File: src/rtl/alu_rs.sv
// alu_rs: reservation station in front of a single-cycle ALU.
// Holds up to RS_DEPTH dispatched operations. It wakes waiting operands from
// the common data bus and issues the lowest-index ready entry to the ALU,
// leaving at least one gap cycle between two issues.
module alu_rs #(
    parameter int ROB_IX   = 2,
    parameter int RS_DEPTH = 4
) (
    input  logic              clk_in,
    input  logic              rst_in,
    input  logic              dispatch_valid_in,
    output logic              dispatch_ready_out,
    input  logic [3:0]        aluFunc_in,
    input  logic [ROB_IX:0]   rob_ix_in,
    input  logic              src1_ready_in,
    input  logic              src2_ready_in,
    input  logic [31:0]       src1_val_in,
    input  logic [31:0]       src2_val_in,
    input  logic [ROB_IX:0]   src1_tag_in,
    input  logic [ROB_IX:0]   src2_tag_in,
    input  logic              cdb_valid_in,
    input  logic [ROB_IX:0]   cdb_tag_in,
    input  logic [31:0]       cdb_data_in,
    input  logic              flush_in,
    input  logic              alu_ready_in,
    output logic              alu_valid_out,
    output logic [31:0]       alu_rval1_out,
    output logic [31:0]       alu_rval2_out,
    output logic [3:0]        alu_func_out,
    output logic [ROB_IX:0]   alu_rob_ix_out
);

    localparam int IX_W = (RS_DEPTH > 1) ? $clog2(RS_DEPTH) : 1;

    // Entry storage
    logic [RS_DEPTH-1:0] valid_r;
    logic [RS_DEPTH-1:0] s1_rdy_r;
    logic [RS_DEPTH-1:0] s2_rdy_r;
    logic [3:0]          func_r   [RS_DEPTH];
    logic [ROB_IX:0]     rob_r    [RS_DEPTH];
    logic [ROB_IX:0]     s1_tag_r [RS_DEPTH];
    logic [ROB_IX:0]     s2_tag_r [RS_DEPTH];
    logic [31:0]         s1_val_r [RS_DEPTH];
    logic [31:0]         s2_val_r [RS_DEPTH];

    // Issue port registers; alu_valid_r doubles as the issued-last-cycle flag
    logic                alu_valid_r;
    logic [31:0]         alu_rval1_r;
    logic [31:0]         alu_rval2_r;
    logic [3:0]          alu_func_r;
    logic [ROB_IX:0]     alu_rob_r;

    // Combinational decisions
    logic [RS_DEPTH-1:0] eligible_s;
    logic [RS_DEPTH-1:0] cap1_s;
    logic [RS_DEPTH-1:0] cap2_s;
    logic [IX_W-1:0]     free_idx_s;
    logic [IX_W-1:0]     iss_idx_s;
    logic                free_any_s;
    logic                elig_any_s;
    logic                issue_s;
    logic                dispatch_s;
    logic                disp_s1_rdy_s;
    logic                disp_s2_rdy_s;
    logic [31:0]         disp_s1_val_s;
    logic [31:0]         disp_s2_val_s;

    // Priority search for the lowest free slot and lowest eligible slot; CDB match per entry.
    always_comb begin
        eligible_s = valid_r & s1_rdy_r & s2_rdy_r;
        free_any_s = ~(&valid_r);
        elig_any_s = |eligible_s;
        free_idx_s = {IX_W{1'b0}};
        iss_idx_s  = {IX_W{1'b0}};
        cap1_s     = {RS_DEPTH{1'b0}};
        cap2_s     = {RS_DEPTH{1'b0}};
        for (int i = RS_DEPTH - 1; i >= 0; i--) begin
            free_idx_s = (!valid_r[i])   ? IX_W'(i) : free_idx_s;
            iss_idx_s  = eligible_s[i]   ? IX_W'(i) : iss_idx_s;
            cap1_s[i]  = valid_r[i] & ~s1_rdy_r[i] & cdb_valid_in & (s1_tag_r[i] == cdb_tag_in);
            cap2_s[i]  = valid_r[i] & ~s2_rdy_r[i] & cdb_valid_in & (s2_tag_r[i] == cdb_tag_in);
        end
    end

    // Issue/dispatch qualification and dispatch-time CDB bypass of operands.
    always_comb begin
        issue_s       = elig_any_s & alu_ready_in & ~alu_valid_r & ~flush_in;
        dispatch_s    = dispatch_valid_in & free_any_s & ~flush_in;
        disp_s1_rdy_s = src1_ready_in | (cdb_valid_in & (src1_tag_in == cdb_tag_in));
        disp_s2_rdy_s = src2_ready_in | (cdb_valid_in & (src2_tag_in == cdb_tag_in));
        disp_s1_val_s = src1_ready_in ? src1_val_in : cdb_data_in;
        disp_s2_val_s = src2_ready_in ? src2_val_in : cdb_data_in;
    end

    // Entry state: flush clears all; otherwise dispatch write, issue invalidate, CDB capture.
    always_ff @(posedge clk_in or negedge rst_in) begin
        if (!rst_in) begin
            valid_r  <= {RS_DEPTH{1'b0}};
            s1_rdy_r <= {RS_DEPTH{1'b0}};
            s2_rdy_r <= {RS_DEPTH{1'b0}};
            for (int i = 0; i < RS_DEPTH; i++) begin
                func_r[i]   <= 4'd0;
                rob_r[i]    <= {(ROB_IX+1){1'b0}};
                s1_tag_r[i] <= {(ROB_IX+1){1'b0}};
                s2_tag_r[i] <= {(ROB_IX+1){1'b0}};
                s1_val_r[i] <= 32'd0;
                s2_val_r[i] <= 32'd0;
            end
        end else if (flush_in) begin
            valid_r <= {RS_DEPTH{1'b0}};
        end else begin
            for (int i = 0; i < RS_DEPTH; i++) begin
                // The free slot is never the issuing slot nor a capturing slot.
                if (dispatch_s && (free_idx_s == IX_W'(i))) begin
                    valid_r[i]  <= 1'b1;
                    func_r[i]   <= aluFunc_in;
                    rob_r[i]    <= rob_ix_in;
                    s1_rdy_r[i] <= disp_s1_rdy_s;
                    s2_rdy_r[i] <= disp_s2_rdy_s;
                    s1_tag_r[i] <= src1_tag_in;
                    s2_tag_r[i] <= src2_tag_in;
                    s1_val_r[i] <= disp_s1_val_s;
                    s2_val_r[i] <= disp_s2_val_s;
                end else begin
                    if (issue_s && (iss_idx_s == IX_W'(i))) begin
                        valid_r[i] <= 1'b0;
                    end
                    if (cap1_s[i]) begin
                        s1_rdy_r[i] <= 1'b1;
                        s1_val_r[i] <= cdb_data_in;
                    end
                    if (cap2_s[i]) begin
                        s2_rdy_r[i] <= 1'b1;
                        s2_val_r[i] <= cdb_data_in;
                    end
                end
            end
        end
    end

    // Issue port: one-cycle valid pulse, data held until the next issue.
    always_ff @(posedge clk_in or negedge rst_in) begin
        if (!rst_in) begin
            alu_valid_r <= 1'b0;
            alu_rval1_r <= 32'd0;
            alu_rval2_r <= 32'd0;
            alu_func_r  <= 4'd0;
            alu_rob_r   <= {(ROB_IX+1){1'b0}};
        end else begin
            alu_valid_r <= issue_s;
            if (issue_s) begin
                alu_rval1_r <= s1_val_r[iss_idx_s];
                alu_rval2_r <= s2_val_r[iss_idx_s];
                alu_func_r  <= func_r[iss_idx_s];
                alu_rob_r   <= rob_r[iss_idx_s];
            end
        end
    end

    assign dispatch_ready_out = free_any_s;
    assign alu_valid_out      = alu_valid_r;
    assign alu_rval1_out      = alu_rval1_r;
    assign alu_rval2_out      = alu_rval2_r;
    assign alu_func_out       = alu_func_r;
    assign alu_rob_ix_out     = alu_rob_r;

endmodule

File: config.mk
export PLATFORM = ihp-sg13g2
export DESIGN_NAME = alu_rs
export DESIGN_NICKNAME = d
export VERILOG_FILES = /design/src/rtl/alu_rs.sv
export SDC_FILE = /design/constraint.sdc
export NUM_CORES = 1
export LEC_CHECK = 0
export BUFFER_PORTS_ARGS = -buffer_cell sg13g2_buf_2
export CORE_MARGIN = 22
export CORE_UTILIZATION = 64
export CTS_CLUSTER_DIAMETER = 40
export DETAILED_ROUTE_END_ITERATION = 12
export PLACE_DENSITY_LB_ADDON = 0.12
export SYNTH_ARGS = -nofsm -noshare
export SYNTH_HDL_FRONTEND = slang
export SYNTH_SLANG_ARGS = --single-unit
File: constraint.sdc
create_clock -name clk_in -period 2.3 [get_ports clk_in]
set_clock_uncertainty 0.15 [all_clocks]
set_input_delay 0.115 -clock clk_in [delete_from_list [all_inputs] [get_ports clk_in]]
set_output_delay 0.115 -clock clk_in [all_outputs]
set_load 0.02 [all_outputs]
After elaboration in Yosys (flattened, before gate mapping):

Cells that the tools add are included.

* bits of input ports: 120
* output and inout port bits: 73
* register bits: 392

* magnitude comparators: 1
* equal/unequal tests: 16
* bitwise gates (word level): 47
* muxes and demuxes: 63
* reduce and logical (&&, ||, !) cells: 36

Operators with widths (number)
* 32-bit 2-to-1 mux: 22
* 32-bit binary-select mux with 2-bit select: 2
* 1-bit AND: 31
* 3-bit == test: 10
* 1-bit 2-to-1 mux: 24
* 2-bit AND reduction: 12
* 2-bit 2-to-1 mux: 8
* 2-bit nonzero test: 8
* 4-bit 2-to-1 mux: 3
* 3-bit nonzero test: 4
* 1-bit inverter: 11
* 4-bit AND: 2
* 4-bit binary-select mux with 2-bit select: 1
* 2-bit == test (second input constant): 4
* 1-bit logical AND: 8
* 3-bit binary-select mux with 2-bit select: 1
* 3-bit 2-to-1 mux: 2
* 2-bit by 1-bit == test with 1-bit output (second input constant): 2
* 2-bit logical NOT: 2
* 4-bit AND reduction: 1
* 4-bit OR reduction: 1
* 3-bit >= comparator (second input constant): 1
* 2-bit inverter with 3-bit output: 1
* 1-bit OR: 2

Longest topological paths before layout:

Gate-level depths: netlist (run 1).

* depth after elaboration: 11
* depth in mapped cells: 10
* depth with buffers taken out: 5

Least setup slack after synthesis (run 1):

OpenSTA, ideal clock, no wires.

* path kind: flip-flop to flip-flop
* start point: register valid_r[0]
* end point: register s1_val_r[0] (netlist name)
* setup time: 122 ps
* setup slack: 894 ps
* clock period less this slack: 1406 ps
* data required time: 2028 ps
* arrival: 1134 ps
* cell stages (with the launch flop): 11
* cells stage by stage: dfrbpq_1 -> buf_8 -> nand3b_1 -> buf_4 -> nor3_2 -> buf_8 -> and2_2 -> buf_8 -> buf_16 -> mux2_1 -> mux2_1

* word-level cells in the longest chain between the ends: 7
* elaborated cells on any way between the ends: 10

Ends and longest elaborated chain
* start: declaration: line 36 `logic [RS_DEPTH-1:0] valid_r;`
* start signal: assignment: line 98 `valid_r <= {RS_DEPTH{1'b0}};`
* start signal: assignment: line 110 `valid_r <= {RS_DEPTH{1'b0}};`
* 4-bit AND reduction: line 71 `free_any_s = ~(&valid_r);`
* 1-bit inverter: line 71
* 1-bit AND (2 in a row): line 88 `dispatch_s = dispatch_valid_in & free_any_s & ~flush_in;`
* 1-bit logical AND *: line 114 `if (dispatch_s && (free_idx_s == IX_W'(i))) begin`
* 2-bit nonzero test (no line)
* 2-bit AND reduction (no line)
* end signal: indexed assignment: line 122 `s1_val_r[i] <= disp_s1_val_s;`
* end signal: indexed assignment: line 130 `s1_val_r[i] <= cdb_data_in;`
* end: declaration: line 43 `logic [31:0] s1_val_r [RS_DEPTH];`

Every way passes the cells marked *; elsewhere a longest branch is shown, timed or not.
A chain may end at the register's enable or synchronous reset.

Worst setup path in the final report (run 1):

* start point: register valid_r[0]
* end point: register s1_val_r[99] (netlist name)

* word-level cells in the longest chain between the ends: 7
* elaborated cells on any way between the ends: 13

Ends and longest elaborated chain (line)
* 4-bit AND reduction: 71
* 1-bit inverter: 71
* 1-bit AND (2 in a row): 88
* 1-bit logical AND: 114
* 2-bit nonzero test (no line)
* 2-bit AND reduction (no line)

Several ways; a longest one is shown, not always the timed one.

==> key figures, run 1 <==
Route
  – Metal2 Wirelength: 44,900 um
  – DR WL/cell: 35.3 um
  – Routed via count: 18,100
  – Routed wire length on Metal4: 7350 um
  – Metal3 wire len: 40,600 um
  – DR top layer: Metal5
  – Remaining DRCs: 0
  – DRT iter0 DRCs: 1,249
  – Antenna-violating nets left: 0
  – Via/cell ratio: 6.88
  – TritonRoute pass-1 iters: 5
  – Final wirelength: 93,000 um

Logic synthesis
  – Post-synthesis xor/xnor area fraction: 1.15%
  – Synthesized area per cell: 18.7 um2
  – Cell accounting for the most synthesized area: dfrbpq_1
  – Seq/Total Area, Yosys: 50.8%
  – Synth area leaders: dfrbpq_1 51%, mux2_1 16%, a22oi_1 5.9%, nand2_1 5.1%, a21oi_1 3.5%
  – Syn Inst Count: 2,028
  – Post-synthesis compound-gate area fraction: 12.2%
  – Post-synth top area share: 50.8%
  – Syn Nets: 2,148
  – Mapped cell area: 37,800 um2
  – YS warnings: 1
  – Largest family of logic cells by synthesized area: multiplexers
  – Post-synthesis simple-gate area fraction: 10.2%
  – Most used DFF post-synth: dfrbpq_1
  – Multiplexer share of the synthesized area: 16.3%
  – Yosys cell types: 34
  – Yosys reg bits: 392

CTS
  – Worst-Skew Late Latency: 400 ps
  – Setup bufs post-CTS: 0
  – CTS tree: done
  – Clock sink count: 392
  – Maximum clock path buffer count: 3
  – Clock Pin Slew Worst Setup and Hold Paths: 20 ps
  – H-tree levels: 4
  – Root Driver: buf_8
  – Num CTS Buffers: 94

Setup path
  – Worst-path maximum fanout: 8
  – Crit-path max cell delay: 390 ps
  – Critical Path End Type: flop
  – Bufs and invs on worst path: 5
  – Required time worst endpoint: 2430 ps
  – Setup crit start: valid_r[0]$_DFFE_PN0P_
  – CP Launch Type: flop
  – Critical path type: flop to flop
  – Setup slack, reg-to-reg: 220 ps
  – CP top delay family: buffers and inverters
  – Worst r2r src: valid_r[0]$_DFFE_PN0P_
  – Cells along the critical path: buf_1, nor2_2, buf_1, a21oi_1, buf_2, buf_1, a22oi_1, nand2_1, dlygate4sd3_1
  – Endpoint of the worst setup timing path: s1_val_r[99]$_DFFE_PN0P_
  – R2R depth: 9
  – Arrival time at the worst endpoint: 2210 ps
  – Worst path slowest cell: dlygate4sd3_1
  – Most frequent cell on the critical path: buf_1
  – R2r endpoint: s1_val_r[99]$_DFFE_PN0P_
  – Cell depth of the worst setup path: 9

STA
  – Period minus WS final: 2080 ps
  – Unrepaired setup endpoints after global routing: no
  – F_max: 481 MHz
  – Max-slew headroom: 78.8%
  – Final setup margin: 221 ps
  – Setup_tns: 0 ps
  – Max Slew Vio Count: 0
  – Fin. Hold Viols: 0
  – Max-fanout violation count: 1
  – Final critical-path share of the clock period: 90.4%
  – Final setup vio count: 0
  – Tightest Pin Transition: 533 ps

Power and ir drop
  – Pint: 20,000 uW
  – Seq pwr share: 47.4%
  – PD cells: 533 nW/um2
  – VDD IR max: 9.87 mV
  – Clock power share: 40.3%
  – Lkg Pwr: 1.19 uW
  – P_sw: 5050 uW
  – Switching share of total power: 20.2%
  – Combinational share of power: 12.2%

Worst hold path
  – Hold_sp: src2_val_in[13]
  – Min-delay worst type: input pin to flop

Floorplanning
  – Core area: 58,800 um2
  – Full die area: 82,400 um2
  – N_taps: 0
  – Initial Utilization: 64.4%
  – Die Span Y: 287 um
  – Die width: 287 um
  – Io pins: 193
  – Row cnt: 64

Placed design
  – Dpl hpwl: 65,500 um
  – # port buffers: 192
  – # placed instances: 2,344
  – GPL Wtd Cong: 0.523
  – Dpl cell area: 39,300 um2
  – Pre-CTS WS: 395 ps

Final layout
  – Share of cells above drive strength 1: 14.7%
  – Final instance area: 47,000 um2
  – Area Growth Syn to Fin: 24.3%
  – Commonest cells after routing, fill and taps aside: 392 x dfrbpq_1, 340 x mux2_1, 297 x buf_1
  – Nets: 2,701
  – Most common cell after layout, fill and taps aside: dfrbpq_1
  – Fillers: 2,091
  – Post-Layout Cell Count: 2,635
  – # diodes: 0

GRT
  – Total congestion overflow: 0
  – Global-route usage over all layers: 14.7%
  – Vias in the first global route: 18,300
  – Initial antenna violation count: 0
  – Largest net degree at the start of global routing: 17
  – Wire length of the first global-routing pass: 140,000 um

Outcome
  – Status: finished with violations
  – Failing checks: max-fanout violations

Flow run
  – Maxcap violations: 0
-- cell usage after synthesis (6+ instances only) --
cell type  instances
dfrbpq_1         392
mux2_1           340
nand2_1          268
a22oi_1          205
a21oi_1          147
inv_1            115
o21ai_1          112
nand3_1           75
nor2b_1           73
buf_2             67
buf_1             57
buf_8             45
buf_4             39
xor2_1            27
nor3_1            11
nor2_1            10
buf_16             6
-- metal layers --
layer	GRT usage, %	vias to the layer above
Metal5	0	-
Metal4	1.24	22
Metal3	22.9	983
Metal2	36.2	8591
Metal1	-	8532
-- what timing repair did --
action,in CTS,in global routing
hold endpoints to repair,273,0
resized for setup,0,1
hold buffers,141,0
setup endpoints to repair,0,1
-- area by class of cell --
class / count / area (um2) / share of cell area (%)
flip-flops and latches: 392 / 19200 / 40.8
multi-input cells: 1307 / 15100 / 32.1
repair buffers: 671 / 6680 / 14.2
clock buffers: 122 / 5230 / 11.1
inverters: 115 / 626 / 1.33
clock inverters: 28 / 218 / 0.463
-- registers in the layout, indices dropped and copies added, names as in the netlist --
name,count
alu_func_out,4
alu_rob_ix_out,3
alu_rval1_out,32
alu_rval2_out,32
alu_valid_out,1
func_r,16
rob_r,12
s1_rdy_r,4
s1_tag_r,12
s1_val_r,128
s2_rdy_r,4
s2_tag_r,12
s2_val_r,128
valid_r,4
-- worst reg2reg max path, delay by kind of cell (launching register included) --
| family | cells | stage delay [ps] |
|---|---|---|
| DFF | 1 | 230 |
| and+or+nand+nor | 2 | 160 |
| buffers and inverters | 5 | 1200 |
| AOI/OAI and AO/OA | 2 | 220 |
-- worst min-delay path by stage --
stage	to	cells after the start
global route	s2_val_r[109]$_DFFE_PN0P_	4
finish	s2_val_r[109]$_DFFE_PN0P_	4
floorplan	alu_func_out[0]$_DFFE_PN0P_	0
global placement	s2_val_r[116]$_DFFE_PN0P_	2
detailed placement	s2_val_r[116]$_DFFE_PN0P_	2
CTS	s2_val_r[77]$_DFFE_PN0P_	4
-- power groups by stage --
stage | clock, uW | combinational (uW) | sequential, uW
global route | 10400 | 3340 | 12000
global placement | 0 | 2710 | 11900
finish | 10100 | 3070 | 11900
CTS | 10100 | 3040 | 11900
floorplan | 0 | 1410 | 12100
detailed placement | 0 | 2780 | 11900
-- through the flow --
stage	hold slack [ps]	total power, uW	utilization [%]
final	54.0	25100	80.0
after global routing	47.2	25700	80.0
after CTS	9.89	25000	80.0
after detailed placement	124	14700	66.9
after global placement	120	14600	66.9
after floorplan	58.5	13500	-
-- kinds of logic (layout without fill, tap and decap cells) --
group / count (synthesis) / after routing
multiplexers: 340 / 340
XOR/XNOR: 30 / 30
flip-flops: 392 / 392
AO/OA/AOI/OAI: 467 / 467
AND/OR/NAND/NOR: 470 / 470
buffers and inverters: 329 / 936
Power figures use the tool's default switching activity.
==> run 2: changes to the inputs <==
--- a/config.mk
+++ b/config.mk
@@ -5,12 +5,14 @@
 export SDC_FILE = /design/constraint.sdc
 export NUM_CORES = 1
 export LEC_CHECK = 0
+export ABC_CLOCK_PERIOD_IN_PS = 2300
 export BUFFER_PORTS_ARGS = -buffer_cell sg13g2_buf_2
 export CORE_MARGIN = 22
 export CORE_UTILIZATION = 64
 export CTS_CLUSTER_DIAMETER = 40
 export DETAILED_ROUTE_END_ITERATION = 12
 export PLACE_DENSITY_LB_ADDON = 0.12
+export RECOVER_POWER = 100
 export SYNTH_ARGS = -nofsm -noshare
 export SYNTH_HDL_FRONTEND = slang
 export SYNTH_SLANG_ARGS = --single-unit
==> run 2 against run 1 <==
  * The flow still finishes with violations (max-fanout violations)
  * Fmax is 2.7% lower
  * Total power is 0.49% lower
  * Sequential cell count stayed put
  * Critical endpoint is now s1_val_r[73]$_DFFE_PN0P_
  * Core utilization is 0.47 points lower
  * Via count hardly changed
  * Combinational power is 4% lower
  * First-iteration DRC count is 3.5% higher
  * Wire length is 0.11% higher
  * Register-to-register slack worse by 60 ps
  * Die area stayed put
==> key figures, run 2 (synthesized netlist as in run 1, its figures left out) <==
Power and ir drop
  – Lkg Pwr: 1.19 uW (about the same)
  – P_sw: 5050 uW (about the same)
  – Pint: 19,900 uW (was 20,000 uW)
  – VDD IR max: 9.87 mV (about the same)
  – PD cells: 533 nW/um2 (about the same)
  – Combinational share of power: 11.8% (was 12.2%)
  – Total Power: 24,900 uW (was 25,100 uW)
  – Switching share of total power: 20.3% (was 20.2%)
  – Seq pwr share: 47.6% (was 47.4%)
  – Clock power share: 40.6% (was 40.3%)

STA
  – Tightest Pin Transition: 525 ps (was 533 ps)
  – Setup_tns: 0 ps (unchanged)
  – Max-fanout violation count: 1 (unchanged)
  – Fin. Hold Viols: 0 (unchanged)
  – Unrepaired setup endpoints after global routing: no (unchanged)
  – Max-slew headroom: 79.1% (was 78.8%)
  – Period minus WS final: 2140 ps (was 2080 ps)
  – Final setup vio count: 0 (unchanged)
  – F_max: 468 MHz (was 481 MHz)
  – Max Slew Vio Count: 0 (unchanged)
  – Final critical-path share of the clock period: 92.9% (was 90.4%)

Final layout
  – Nets: 2,701 (unchanged)
  – Util after Layout: 79.6% (was 80.0%)
  – Multi-input logic area: 15,000 um2 (was 15,100 um2)
  – Largest regs: s1_val_r: 128 flops, s2_val_r: 128 flops (unchanged)
  – Fillers: 2,164 (was 2,091)
  – Commonest cells after routing, fill and taps aside: 397 x buf_1, 392 x dfrbpq_1, 340 x mux2_1 (was 392 x dfrbpq_1, 340 x mux2_1, 297 x buf_1)
  – # diodes: 0 (unchanged)
  – Reg area: 19,200 um2 (unchanged)
  – Most common cell after layout, fill and taps aside: buf_1 (was dfrbpq_1)
  – Area Growth Syn to Fin: 23.6% (was 24.3%)
  – Share of cells above drive strength 1: 10.6% (was 14.7%)

GRT
  – Global-route usage over all layers: 14.7% (unchanged)
  – Grt Metal4 use: 1.24% (unchanged)
  – Vias in the first global route: 18,300 (unchanged)
  – Metal2 global-route usage: 36.2% (unchanged)
  – Largest net degree at the start of global routing: 17 (unchanged)
  – GR peak layer: Metal2 (unchanged)
  – Initial antenna violation count: 0 (unchanged)
  – Total congestion overflow: 0 (unchanged)
  – Metal3 Use GR: 22.9% (unchanged)
  – Wire length of the first global-routing pass: 140,000 um (unchanged)

CTS
  – Clock Pin Slew Worst Setup and Hold Paths: 20 ps (about the same)
  – H-tree levels: 4 (unchanged)
  – Maximum clock path buffer count: 3 (unchanged)
  – Worst-Skew Late Latency: 400 ps (about the same)
  – CTS tree: done (unchanged)
  – Num CTS Buffers: 94 (unchanged)
  – Clock sink count: 392 (unchanged)
  – Root Driver: buf_8 (unchanged)
  – Setup bufs post-CTS: 0 (unchanged)

Setup path
  – Critical Path End Type: flop (unchanged)
  – Arrival time at the worst endpoint: 2260 ps (was 2210 ps)
  – CP Launch Type: flop (unchanged)
  – Critical path type: flop to flop (unchanged)
  – Required time worst endpoint: 2420 ps (was 2430 ps)
  – Worst-path maximum fanout: 8 (unchanged)

Placed design
  – Dpl hpwl: 65,500 um (unchanged)
  – GPL Wtd Cong: 0.523 (unchanged)
  – # port buffers: 192 (unchanged)

Route
  – Remaining DRCs: 0 (unchanged)
  – DRT iter0 DRCs: 1,293 (was 1,249)
  – Via/cell ratio: 6.87 (was 6.88)
  – Metal3 wire len: 40,800 um (was 40,600 um)
  – Metal2 Wirelength: 45,200 um (was 44,900 um)
  – Final wirelength: 93,100 um (was 93,000 um)
  – TritonRoute pass-1 iters: 5 (unchanged)
  – Antenna-violating nets left: 0 (unchanged)
  – Routed wire length on Metal4: 7040 um (was 7350 um)
  – DR WL/cell: 35.3 um (about the same)
  – Routed via count: 18,100 (about the same)

Floorplanning
  – Die Span Y: 287 um (unchanged)
  – Row cnt: 64 (unchanged)
  – Initial Utilization: 64.4% (unchanged)
  – N_taps: 0 (unchanged)
  – Io pins: 193 (unchanged)
  – Core area: 58,800 um2 (unchanged)
  – Die width: 287 um (unchanged)
  – Full die area: 82,400 um2 (unchanged)

Worst hold path
  – Min-delay worst type: input pin to flop (unchanged)

Flow run
  – Maxcap violations: 0 (unchanged)

Outcome
  – Failing checks: max-fanout violations (unchanged)
  – Status: finished with violations (unchanged)
[run 2: power by group through the flow]
stage / Sequential, uW / Combinational [uW] / Clock [uW]
4_1_cts: 11900 / 3040 / 10100
2_1_floorplan: 12100 / 1410 / 0
5_1_grt: 12000 / 3210 / 10400
3_3_place_gp: 11900 / 2710 / 0
6_report: 11900 / 2950 / 10100
3_5_place_dp: 11900 / 2780 / 0
[run 2: metal layers]
layer,vias to the layer above,share of wire [%]
Metal5,-,0.080
Metal4,13,7.6
Metal3,964,44
Metal2,8603,49
Metal1,8533,-
[run 2: repair_timing]
item | CTS | global route
hold buffers | 141 | 0
gates resized for setup | 0 | 1
setup endpoints to repair | 0 | 1
endpoints found under the hold margin | 273 | 0
[run 2: final timing paths]
check | depth (start not counted) | endpoint | slack (ps) | from
min reg2reg | 2 | s2_val_r[116]$_DFFE_PN0P_ | 130 | s2_val_r[116]$_DFFE_PN0P_
max | 7 | s1_val_r[73]$_DFFE_PN0P_ | 160 | valid_r[1]$_DFFE_PN0P_
max reg2reg | 7 | s1_val_r[73]$_DFFE_PN0P_ | 160 | valid_r[1]$_DFFE_PN0P_
min | 4 | s2_val_r[77]$_DFFE_PN0P_ | 50 | src2_val_in[13]
max in group asynchronous | 6 | s2_val_r[71]$_DFFE_PN0P_ | 690 | rst_in
min in group asynchronous | 3 | alu_rval1_out[17]$_DFFE_PN0P_ | 420 | rst_in
[run 2: area by class of cell]
cell class | instances | share of cell area [%]
flip-flops and latches | 392 | 41.1
multi-input cells | 1307 | 32.2
repair buffers | 671 | 13.8
clock buffers | 122 | 11.2
inverters | 115 | 1.34
clock inverters | 28 | 0.466
[run 2: critical path, stage by stage (launching register included)]
cell and delay (ps):
dfrbpq_1 240, nand3b_1 140, nor4_1 340, a21oi_1 410, buf_1 260, buf_1 230, a22oi_1 150, nand2_1 90
[run 2: metrics by stage]
step / hold WS (ps) / instance area [um2] / instances / setup slack (ps)
6_report: 52.4 / 46800 / 2635 / 163
5_1_grt: 47.2 / 46800 / 2635 / 77.8
3_3_place_gp: 120 / 39300 / 2344 / 450
3_5_place_dp: 124 / 39300 / 2344 / 395
4_1_cts: 9.89 / 47000 / 2635 / 160
2_1_floorplan: 58.5 / 37800 / 2028 / 894
==> run 3: changes to the inputs <==
--- a/config.mk
+++ b/config.mk
@@ -11,7 +11,7 @@
 export CORE_UTILIZATION = 64
 export CTS_CLUSTER_DIAMETER = 40
 export DETAILED_ROUTE_END_ITERATION = 12
-export PLACE_DENSITY_LB_ADDON = 0.12
+export PLACE_DENSITY_LB_ADDON = 0.05
 export RECOVER_POWER = 100
 export SYNTH_ARGS = -nofsm -noshare
 export SYNTH_HDL_FRONTEND = slang
==> run 3 against run 2 <==
  * The run still ends with max-fanout violations unresolved
  * Sequential cell count did not move
  * Worst setup slack got worse by 56 ps
  * Final area rose by 1.8%
  * Sequential power barely moved
  * Via count rose by 0.44%
==> key figures, run 3 (synthesized netlist as in run 1, its figures left out) <==
CTS
  – Maximum clock path buffer count: 3 (unchanged)
  – Num CTS Buffers: 99 (was 94)
  – CTS tree: done (unchanged)
  – Setup bufs post-CTS: 0 (unchanged)
  – Worst-Skew Late Latency: 410 ps (was 400 ps)
  – Clock Pin Slew Worst Setup and Hold Paths: 20 ps (about the same)
  – Clock sink count: 392 (unchanged)
  – Root Driver: buf_8 (unchanged)
  – H-tree levels: 4 (unchanged)

Setup path
  – Worst-path maximum fanout: 8 (unchanged)
  – Arrival time at the worst endpoint: 2330 ps (was 2260 ps)
  – Critical path type: input pin to flop (was flop to flop)
  – R2R depth: 8 (was 7)
  – Required time worst endpoint: 2440 ps (was 2420 ps)
  – Critical Path End Type: flop (unchanged)
  – CP Launch Type: input pin (was flop)

Power and ir drop
  – Clock power share: 42.8% (was 40.6%)
  – Combinational share of power: 11.5% (was 11.8%)
  – VDD IR max: 7.24 mV (was 9.87 mV)
  – PD cells: 546 nW/um2 (was 533 nW/um2)
  – Switching share of total power: 20.3% (about the same)
  – Pint: 20,700 uW (was 19,900 uW)
  – Lkg Pwr: 1.15 uW (was 1.19 uW)
  – P_sw: 5270 uW (was 5050 uW)
  – Seq pwr share: 45.7% (was 47.6%)
  – Total Power: 26,000 uW (was 24,900 uW)

GRT
  – Largest net degree at the start of global routing: 17 (unchanged)
  – Vias in the first global route: 18,300 (about the same)
  – Total congestion overflow: 0 (unchanged)
  – Wire length of the first global-routing pass: 141,000 um (was 140,000 um)
  – Initial antenna violation count: 0 (unchanged)
  – Global-route usage over all layers: 14.8% (was 14.7%)

Route
  – Via/cell ratio: 6.81 (was 6.87)
  – Metal3 wire len: 41,200 um (was 40,800 um)
  – Routed via count: 18,200 (was 18,100)
  – Metal2 Wirelength: 46,800 um (was 45,200 um)
  – Antenna-violating nets left: 0 (unchanged)
  – Routed wire length on Metal4: 6150 um (was 7040 um)
  – Final wirelength: 94,400 um (was 93,100 um)
  – Remaining DRCs: 0 (unchanged)
  – DR top layer: Metal5 (unchanged)
  – DR WL/cell: 35.3 um (about the same)
  – DRT iter0 DRCs: 1,317 (was 1,293)
  – TritonRoute pass-1 iters: 5 (unchanged)

Floorplanning
  – Die Span Y: 287 um (unchanged)
  – Core area: 58,800 um2 (unchanged)
  – Row cnt: 64 (unchanged)
  – N_taps: 0 (unchanged)
  – Full die area: 82,400 um2 (unchanged)
  – Die width: 287 um (unchanged)
  – Io pins: 193 (unchanged)
  – Initial Utilization: 64.4% (unchanged)

Final layout
  – Largest regs: s1_val_r: 128 flops, s2_val_r: 128 flops (unchanged)
  – Util after Layout: 81.0% (was 79.6%)
  – Share of cells above drive strength 1: 11.5% (was 10.6%)
  – Most common cell after layout, fill and taps aside: buf_1 (unchanged)
  – Nets: 2,714 (was 2,701)
  – Commonest cells after routing, fill and taps aside: 393 x buf_1, 392 x dfrbpq_1, 340 x mux2_1 (was 397 x buf_1, 392 x dfrbpq_1, 340 x mux2_1)
  – Area Growth Syn to Fin: 25.8% (was 23.6%)
  – # diodes: 0 (unchanged)

STA
  – Max Slew Vio Count: 0 (unchanged)
  – Max-fanout violation count: 1 (unchanged)
  – Setup_tns: 0 ps (unchanged)
  – Unrepaired setup endpoints after global routing: no (unchanged)
  – Final critical-path share of the clock period: 95.4% (was 92.9%)
  – Max-slew headroom: 73.7% (was 79.1%)
  – Tightest Pin Transition: 660 ps (was 525 ps)
  – Period minus WS final: 2190 ps (was 2140 ps)
  – Fin. Hold Viols: 0 (unchanged)
  – WHS: 83.2 ps (was 52.4 ps)
  – Final setup vio count: 0 (unchanged)
  – F_max: 456 MHz (was 468 MHz)

Placed design
  – GPL Wtd Cong: 0.517 (was 0.523)
  – Dpl hpwl: 66,200 um (was 65,500 um)
  – # port buffers: 192 (unchanged)

Worst hold path
  – Min-delay worst type: input pin to flop (unchanged)
  – Worst hold path depth: 5 (was 4)

Outcome
  – Status: finished with violations (unchanged)
  – Failing checks: max-fanout violations (unchanged)

Flow run
  – Maxcap violations: 0 (unchanged)
## run 3: cell count changes in the layout (fill, tap and decap cells not counted), moves of 2 or more
| cell | delta |
|---|---|
| buf_1 | -4 |
| buf_16 | +10 |
| buf_4 | +4 |
| buf_8 | +8 |
| dlygate4sd3_1 | +4 |
| inv_1 | +8 |
| inv_2 | +3 |
| inv_4 | +2 |
## run 3: stage by stage
stage / worst slack (ps) / instances / area [um2]
finish: 107 / 2671 / 47600
global route: 46.1 / 2671 / 47600
CTS: 213 / 2671 / 48000
detailed placement: 310 / 2348 / 39500
global placement: 352 / 2348 / 39500
floorplan: 894 / 2028 / 37800
## run 3: what timing repair did
action,CTS,global route
hold buffers,145,0
endpoints found under the hold margin,261,0
resized for setup,0,0
## run 3: power by group through the flow
| stage | Clock (uW) | Combinational (uW) | Sequential (uW) |
|---|---|---|---|
| final | 11100 | 3000 | 11900 |
| after floorplan | 0 | 1410 | 12100 |
| after detailed placement | 0 | 2810 | 11900 |
| after global placement | 0 | 2760 | 11900 |
| after global routing | 11400 | 3270 | 12000 |
| after CTS | 11100 | 3090 | 11900 |
## run 3: metal layers
| layer | up-vias | global-route usage [%] |
|---|---|---|
| Metal5 | - | 0.122 |
| Metal4 | 15 | 1.20 |
| Metal3 | 807 | 23.1 |
| Metal2 | 8787 | 36.5 |
| Metal1 | 8584 | - |
## run 3: area by class of cell
class	count	area, um2
clock buffer	137	5800
multi-input combinational	1307	15000
fill	2141	11200
timing repair buffer	679	6620
clock inverter	41	305
sequential	392	19200
inverter	115	626
## run 3: worst max-delay path: stages
cell	delay (ps)
dlygate4sd3_1	380
buf_1	140
nand3b_1	220
nor2_1	270
and2_1	360
buf_8	180
buf_2	150
a22oi_1	90
nand2_1	50
dlygate4sd3_1	360
## run 3: final timing paths
path | end | slack (ps) | start
max | s1_val_r[77]$_DFFE_PN0P_ | 110 | flush_in
min in group asynchronous | alu_rval2_out[16]$_DFFE_PN0P_ | 210 | rst_in
max in group asynchronous | func_r[3]$_DFFE_PN0P_ | 830 | rst_in
max reg2reg | s1_val_r[77]$_DFFE_PN0P_ | 160 | valid_r[0]$_DFFE_PN0P_
min reg2reg | s2_val_r[113]$_DFFE_PN0P_ | 130 | s2_val_r[113]$_DFFE_PN0P_
min | s1_rdy_r[1]$_DFFE_PN0P_ | 80 | cdb_tag_in[1]
